File: config.mk
export PLATFORM = asap7
export DESIGN_NAME = vme_wb_bridge
export DESIGN_NICKNAME = d
export VERILOG_FILES = /design/src/rtl/vme_wb_bridge_pkg.sv /design/src/rtl/vme_wb_timeout.sv /design/src/rtl/vme_wb_bridge.sv
export SDC_FILE = /design/constraint.sdc
export NUM_CORES = 1
export LEC_CHECK = 0
export ABC_AREA = 0
export BUFFER_PORTS_ARGS = -buffer_cell BUFx2_ASAP7_75t_R
export CORE_MARGIN = 0.5
export CORE_UTILIZATION = 54
export CORNER = BC
export CTS_BUF_LIST = BUFx16f_ASAP7_75t_R
export DETAILED_ROUTE_END_ITERATION = 12
export PLACE_DENSITY = 0.87
export SYNTH_ARGS = -nofsm -noshare
export SYNTH_HDL_FRONTEND = slang
export SYNTH_HIERARCHICAL = 1
export SYNTH_MINIMUM_KEEP_SIZE = 0
export SYNTH_SLANG_ARGS = --single-unit
File: constraint.sdc
# times in ps, capacitances in fF
create_clock -name Clk -period 365 [get_ports Clk]
set_clock_uncertainty 20 [all_clocks]
set_input_delay 109.5 -clock Clk [delete_from_list [all_inputs] [get_ports Clk]]
set_output_delay 109.5 -clock Clk [all_outputs]
set_load 2 [all_outputs]
File: src/rtl/vme_wb_bridge_pkg.sv
// Shared types and constants for the Wishbone-to-VME memory-strobe bridge.
package vme_wb_bridge_pkg;

  typedef enum logic [2:0] {
    IDLE,
    RD_WAIT,
    WR_WAIT,
    ACK,
    ERR
  } state_t;

  // Only full-word writes are forwarded downstream.
  localparam logic [3:0] SEL_FULL = 4'hF;

  // Width of the wait-state counter; bounds TIMEOUT_CYCLES to 1..65535.
  localparam int unsigned TMO_WIDTH = 16;

endpackage

File: src/rtl/vme_wb_timeout.sv
// Wait-state counter for the bridge: cleared outside WAIT, counts each WAIT
// cycle, and flags the TIMEOUT_CYCLES-th wait cycle that passes without Done.
module vme_wb_timeout
  import vme_wb_bridge_pkg::*;
#(
  parameter int unsigned TIMEOUT_CYCLES = 255
) (
  input  logic Clk,
  input  logic RstN,
  input  logic clear,
  input  logic enable,
  output logic expired
);

  localparam logic [TMO_WIDTH-1:0] LAST = TMO_WIDTH'(TIMEOUT_CYCLES - 1);

  logic [TMO_WIDTH-1:0] count;

  // Count wait cycles, holding at the terminal value so it never wraps.
  always_ff @(posedge Clk or negedge RstN) begin
    if (!RstN) begin
      count <= '0;
    end else if (clear) begin
      count <= '0;
    end else if (enable && (count != LAST)) begin
      count <= count + TMO_WIDTH'(1);
    end
  end

  assign expired = enable && (count == LAST);

endmodule

File: src/rtl/vme_wb_bridge.sv
// Wishbone-classic slave to VME-style memory-strobe master bridge.
// Optional feature macro: VME_WB_BRIDGE_TIMEOUT_EN (abort hung accesses
// after TIMEOUT_CYCLES wait cycles). Without it the bridge waits forever.
module vme_wb_bridge
  import vme_wb_bridge_pkg::*;
#(
  parameter int unsigned ADDR_WIDTH     = 14,
  parameter int unsigned TIMEOUT_CYCLES = 255
) (
  input  logic                  Clk,
  input  logic                  RstN,
  input  logic                  wb_cyc_i,
  input  logic                  wb_stb_i,
  input  logic                  wb_we_i,
  input  logic [ADDR_WIDTH-1:0] wb_adr_i,
  input  logic [3:0]            wb_sel_i,
  input  logic [31:0]           wb_dat_i,
  output logic [31:0]           wb_dat_o,
  output logic                  wb_ack_o,
  output logic                  wb_err_o,
  output logic [ADDR_WIDTH-1:0] VMEAddr,
  output logic                  VMERdMem,
  output logic                  VMEWrMem,
  output logic [31:0]           VMEWrData,
  input  logic [31:0]           VMERdData,
  input  logic                  VMERdDone,
  input  logic                  VMEWrDone
);

  if ((TIMEOUT_CYCLES == 0) || (TIMEOUT_CYCLES > 65535)) begin : g_bad_timeout
    $error("TIMEOUT_CYCLES must be in 1..65535");
  end

  state_t state_q, state_d;
  logic   abort_q, abort_d;
  logic   rd_mem_d, wr_mem_d;
  logic   lat_addr, lat_wdata, lat_rdata;
  logic   in_wait, dropped, tmo_expired;

  assign in_wait = (state_q == RD_WAIT) || (state_q == WR_WAIT);
  // A master that leaves during WAIT forfeits the response, even if it
  // leaves in the very cycle Done arrives.
  assign dropped = abort_q || !wb_cyc_i;

`ifdef VME_WB_BRIDGE_TIMEOUT_EN
  vme_wb_timeout #(
    .TIMEOUT_CYCLES(TIMEOUT_CYCLES)
  ) u_timeout (
    .Clk    (Clk),
    .RstN   (RstN),
    .clear  (!in_wait),
    .enable (in_wait),
    .expired(tmo_expired)
  );
`else
  assign tmo_expired = 1'b0;
`endif

  // State register and abort flag.
  always_ff @(posedge Clk or negedge RstN) begin
    if (!RstN) begin
      state_q <= IDLE;
      abort_q <= 1'b0;
    end else begin
      state_q <= state_d;
      abort_q <= abort_d;
    end
  end

  // Next-state logic, strobe requests and datapath latch enables.
  always_comb begin
    state_d   = state_q;
    abort_d   = abort_q;
    rd_mem_d  = 1'b0;
    wr_mem_d  = 1'b0;
    lat_addr  = 1'b0;
    lat_wdata = 1'b0;
    lat_rdata = 1'b0;
    case (state_q)
      IDLE: begin
        abort_d = 1'b0;
        if (wb_cyc_i && wb_stb_i) begin
          lat_addr = 1'b1;
          if (!wb_we_i) begin
            rd_mem_d = 1'b1;
            state_d  = RD_WAIT;
          end else if (wb_sel_i == SEL_FULL) begin
            lat_wdata = 1'b1;
            wr_mem_d  = 1'b1;
            state_d   = WR_WAIT;
          end else begin
            state_d = ERR;
          end
        end
      end
      RD_WAIT: begin
        if (!wb_cyc_i) abort_d = 1'b1;
        if (VMERdDone) begin
          lat_rdata = !dropped;
          state_d   = dropped ? IDLE : ACK;
        end else if (tmo_expired) begin
          state_d = dropped ? IDLE : ERR;
        end
      end
      WR_WAIT: begin
        if (!wb_cyc_i) abort_d = 1'b1;
        if (VMEWrDone) begin
          state_d = dropped ? IDLE : ACK;
        end else if (tmo_expired) begin
          state_d = dropped ? IDLE : ERR;
        end
      end
      ACK:     state_d = IDLE;
      ERR:     state_d = IDLE;
      default: state_d = IDLE;
    endcase
  end

  // Registered strobes, latched address/write data and returned read data.
  always_ff @(posedge Clk or negedge RstN) begin
    if (!RstN) begin
      VMERdMem  <= 1'b0;
      VMEWrMem  <= 1'b0;
      VMEAddr   <= '0;
      VMEWrData <= '0;
      wb_dat_o  <= '0;
    end else begin
      VMERdMem <= rd_mem_d;
      VMEWrMem <= wr_mem_d;
      if (lat_addr)  VMEAddr   <= wb_adr_i;
      if (lat_wdata) VMEWrData <= wb_dat_i;
      if (lat_rdata) wb_dat_o  <= VMERdData;
    end
  end

  assign wb_ack_o = (state_q == ACK);
  assign wb_err_o = (state_q == ERR);

endmodule
# After elaboration in Yosys (flattened, before gate mapping)
# Cells that the tools add are included.
# classes
n_addsub,0
multipliers,0
n_div,0
magnitude_cmp,0
eq_ne,9
shift,0
mux,20
bitwise_logic,0
reduce_logical,9
# ops
operator,n
2-to-1 mux 3 bit,5
2-to-1 mux 1 bit,12
one-hot mux 3 bit (3 select lines),1
inequality test 2 bit (second input constant),4
equality test 3 x 2 -> 1 bit (second input constant),2
equality test 4 bit (second input constant),1
equality test 3 x 1 -> 1 bit (second input constant),1
equality test 3 bit (second input constant),1
logical NOT 3 bit,1
AND reduction 3 bit,1
logical NOT 1 bit,2
2-to-1 mux 2 bit,1
one-hot mux 1 bit (2 select lines),1
AND reduction 2 bit,1
nonzero test 2 bit,1
OR reduction 2 bit,1
logical AND 1 bit,1
logical OR 1 bit,1
# totals
register_bits,84
latchBits,0
mem_bits_rw,0
mem_bits_ro,0
input_bits,89
output_inout_bits,82
wordCells,45
mem_count,0

# Depth between registers and ports, before layout
# depth
ltp_word,5
depth_mapped,6

# Worst setup path before layout
# No wires, ideal clock.
# synth_timing
path_type,register to output
from,register state_q[2]
to,output wb_ack_o
arrival_ps,127.6
slack_ps,107.9
stages_incl_launch_ff,4
path_buffers,2
cell_sequence,DFFASRHQNx1 > BUFx2 > BUFx2 > AND3x1
# synth_via
elab_chain_len,1
# synth_rtl
element,line_no,text
start: declaration,vme_wb_bridge.sv:34,"state_t state_q, state_d;"
start signal: assignment,vme_wb_bridge.sv:65,state_q <= state_d;
equality test 3 x 2 -> 1 bit,vme_wb_bridge.sv:136,assign wb_ack_o = (state_q == ACK);
end: declaration,vme_wb_bridge.sv:19,"output logic wb_ack_o,"
# No other way between the ends.

# Worst setup path in the final report
# layout_timing
from,register state_q[2]
to,output wb_err_o
# layout_via
elab_chain_len,1
# layout_rtl
element,line_no,text
equality test 3 bit,vme_wb_bridge.sv:137,assign wb_err_o = (state_q == ERR);
end: declaration,vme_wb_bridge.sv:20,"output logic wb_err_o,"
# No other way between the ends.

==> flow_summary.ini <==
[final_layout]
fin_area_sq_um = 76.6
antenna_cells = 0
final_nets = 716
drive_gt1_frac = 0.363
area_delta_synth_final_pct = 33.6

[setup_path]
end_kind = output port
cp.required_ps = 236
path_class = reg2out
ff2ff_setup_slack_ps = 87
cp_max_fo = 14
cp_slowest_cell = DFFASRHQNx1
path_buf_inv = 2
r2r_cells = 5
reg2reg_to = VMEWrData[3]
regToRegStartpoint = state_q[2]
cp-start-kind = flip-flop
critPathMaxStageDelay_ps = 72
crit_chain = INVx1, AND3x1, BUFx2
crit_family = flip-flops
crit_arrival_ps = 172

[synthesis]
ys.flop_type = DFFASRHQNx1
yosys.area.top_type = DFFASRHQNx1
ys_top_cells_by_count = INVx1, DFFASRHQNx1, AO21x1
synth_cell_types = 27
syn_area_sq_um = 57.3
synthArstFlopShare = 1.00
yosysMostFrequentCell = INVx1
syn_inst = 383
ys_seq_elements = 84
synth_warnings = 32
ys_seq_area_frac = 0.555
avgSynthCellArea_sq_um = 0.150
synth_top_area_share = 0.555
synth_area_leaders = DFFASRHQNx1, AO21x1, AOI21x1, INVx1, AND4x1

[detailed_routing]
routed_wl_um = 1150
drt_pass1_iterations = 3
route.detailed.wl_per_inst_um = 1.63
vias = 4269
drc_errors = 0
vias_per_cell = 6.04
postRouteAntennaNets = 0
drt-initial-drc-count = 164

[min_path]
min_to = wb_dat_o[23]
hold_path.class = reg2reg
hp-start = wb_dat_o[23]
hold_depth = 1

[sta]
period_share = 0.827
finalCriticalPeriod_ps = 302
final-hold-violation-count = 0
tns_ps = 0
rsz0062_at_grt = no
setup_violations = 0
max_freq_mhz = 3310
worst_slew_pin_slew_ps = 147
slew_headroom = 0.540
drv_slew = 0

[placement]
placed_area_sq_um = 73.4
hpwl_um = 878
portBuffers = 170
place.gp.congestion = 0.551

[pwr]
p_per_area_mw_per_mm2 = 23400
ir_drop_uv = 10400
p_leak_nw = 36.3

[grt]
grt_pass1_wl_um = 1880
grt_start_max_net_pins = 85
first_global_vias = 4219
grt_usage = 0.116
gr-total-overflow = 0

[clocking]
cts-resized-gates = 0
postCtsHoldBufs = 0
cts_root_buf = BUFx16f
path_clk_slew_ps = 9
numCtsBuffers = 9
clk_latency_ps = 38
cts_tree = built
cts_sinks = 84
clockBufferDepth = 2
cts_setup_buffers = 0
htree_levels = 3

[job]
drv_cap = 0

[die]
design.core.area_sq_um = 105
die_h_um = 11.3
rows = 38
die_w_um = 11.3
ios = 171
start_util = 0.545
dieArea_sq_um = 128

[status]
outcome = finished clean
final cells by class:
type | instances | area [sq um]
Clock buffer | 9 | 2.89
Clock inverter | 6 | 0.321
Fill cell | 518 | 28.7
Inverter | 88 | 3.85
Multi-Input combinational cell | 182 | 18.7
Sequential cell | 84 | 31.8
Tap cell | 76 | 2.22
Tie cell | 84 | 3.67
Timing Repair Buffer | 178 | 13.2
state kept, by name, summed over array words and instances, names as in the netlist:
signal	count
state_q	3
VMERdMem	1
VMEWrData	32
wb_dat_o	32
abort_q	1
VMEAddr	14
VMEWrMem	1
worst register-to-register path, stage delays in order, from the launching register on:
cell and delay [ps]:
DFFASRHQNx1 73, BUFx3 42, AND5x2 36, BUFx3 44, AOI21x1 37, AO21x2 21
where the power goes:
group	leakage (nW)	switching (W)	internal (W)
combinational	23.3	0.000377	0.000360
sequential	9.95	0.000110	0.000579
clock	3.10	0.000136	0.000228
total	36.3	0.000623	0.00117
layout by cell type, fill, tap and decap left out:
master,instances
TIEHIx1,84
NAND3x1,1
AND3x1,4
AO211x2,1
OR4x1,1
OR3x1,1
AO32x1,1
AND2x4,1
AND2x2,2
AO21x2,29
AND5x2,1
BUFx16f,9
AO21x1,48
INVx1,90
BUFx6f,1
DFFASRHQNx1,84
INVx2,4
NOR2x1,16
BUFx2,170
AND4x2,1
BUFx3,7
NAND2x1,1
AND5x1,2
AND4x1,34
AO33x2,2
XOR2x2,1
AOI21x1,35
stage by stage:
| step | hold slack, ps | power, W | std cells | util | setup WS, ps |
|---|---|---|---|---|---|
| after global placement | 19.8 | 0.00142 | 692 | 0.697 | 87.0 |
| after detailed placement | 20.5 | 0.00143 | 692 | 0.697 | 84.5 |
| after global routing | 22.6 | 0.00185 | 707 | 0.728 | 55.2 |
| after CTS | 21.2 | 0.00180 | 707 | 0.728 | 64.4 |
| after floorplan | 18.1 | 0.00121 | 466 | - | 108 |
| final | 21.5 | 0.00179 | 707 | 0.728 | 63.1 |
kinds of logic after synthesis:
group / synth area share
compound gates: 0.207
buf+inv: 0.118
flops: 0.555
simple gates: 0.115
xor+xnor: 0.00280
other cells: 0.000763
worst max path at each step:
stage,startpoint,to,cells past startpoint
finish,state_q[2],wb_err_o,3
detailed placement,wb_cyc_i,VMEWrData[16],5
global route,state_q[2],wb_err_o,3
CTS,state_q[2],wb_err_o,3
floorplan,state_q[2],wb_ack_o,3
global placement,wb_cyc_i,VMEWrData[5],5
metal layers:
layer,wire [um],global-route usage,vias to the layer above
M2,370,0.258,2182
M7,0,0,-
M3,551,0.226,350
M6,0,0,0
M5,62,0.0461,2
M1,-,-,1650
M4,168,0.0469,85
Note: power is estimated with default switching activity, not from simulation.
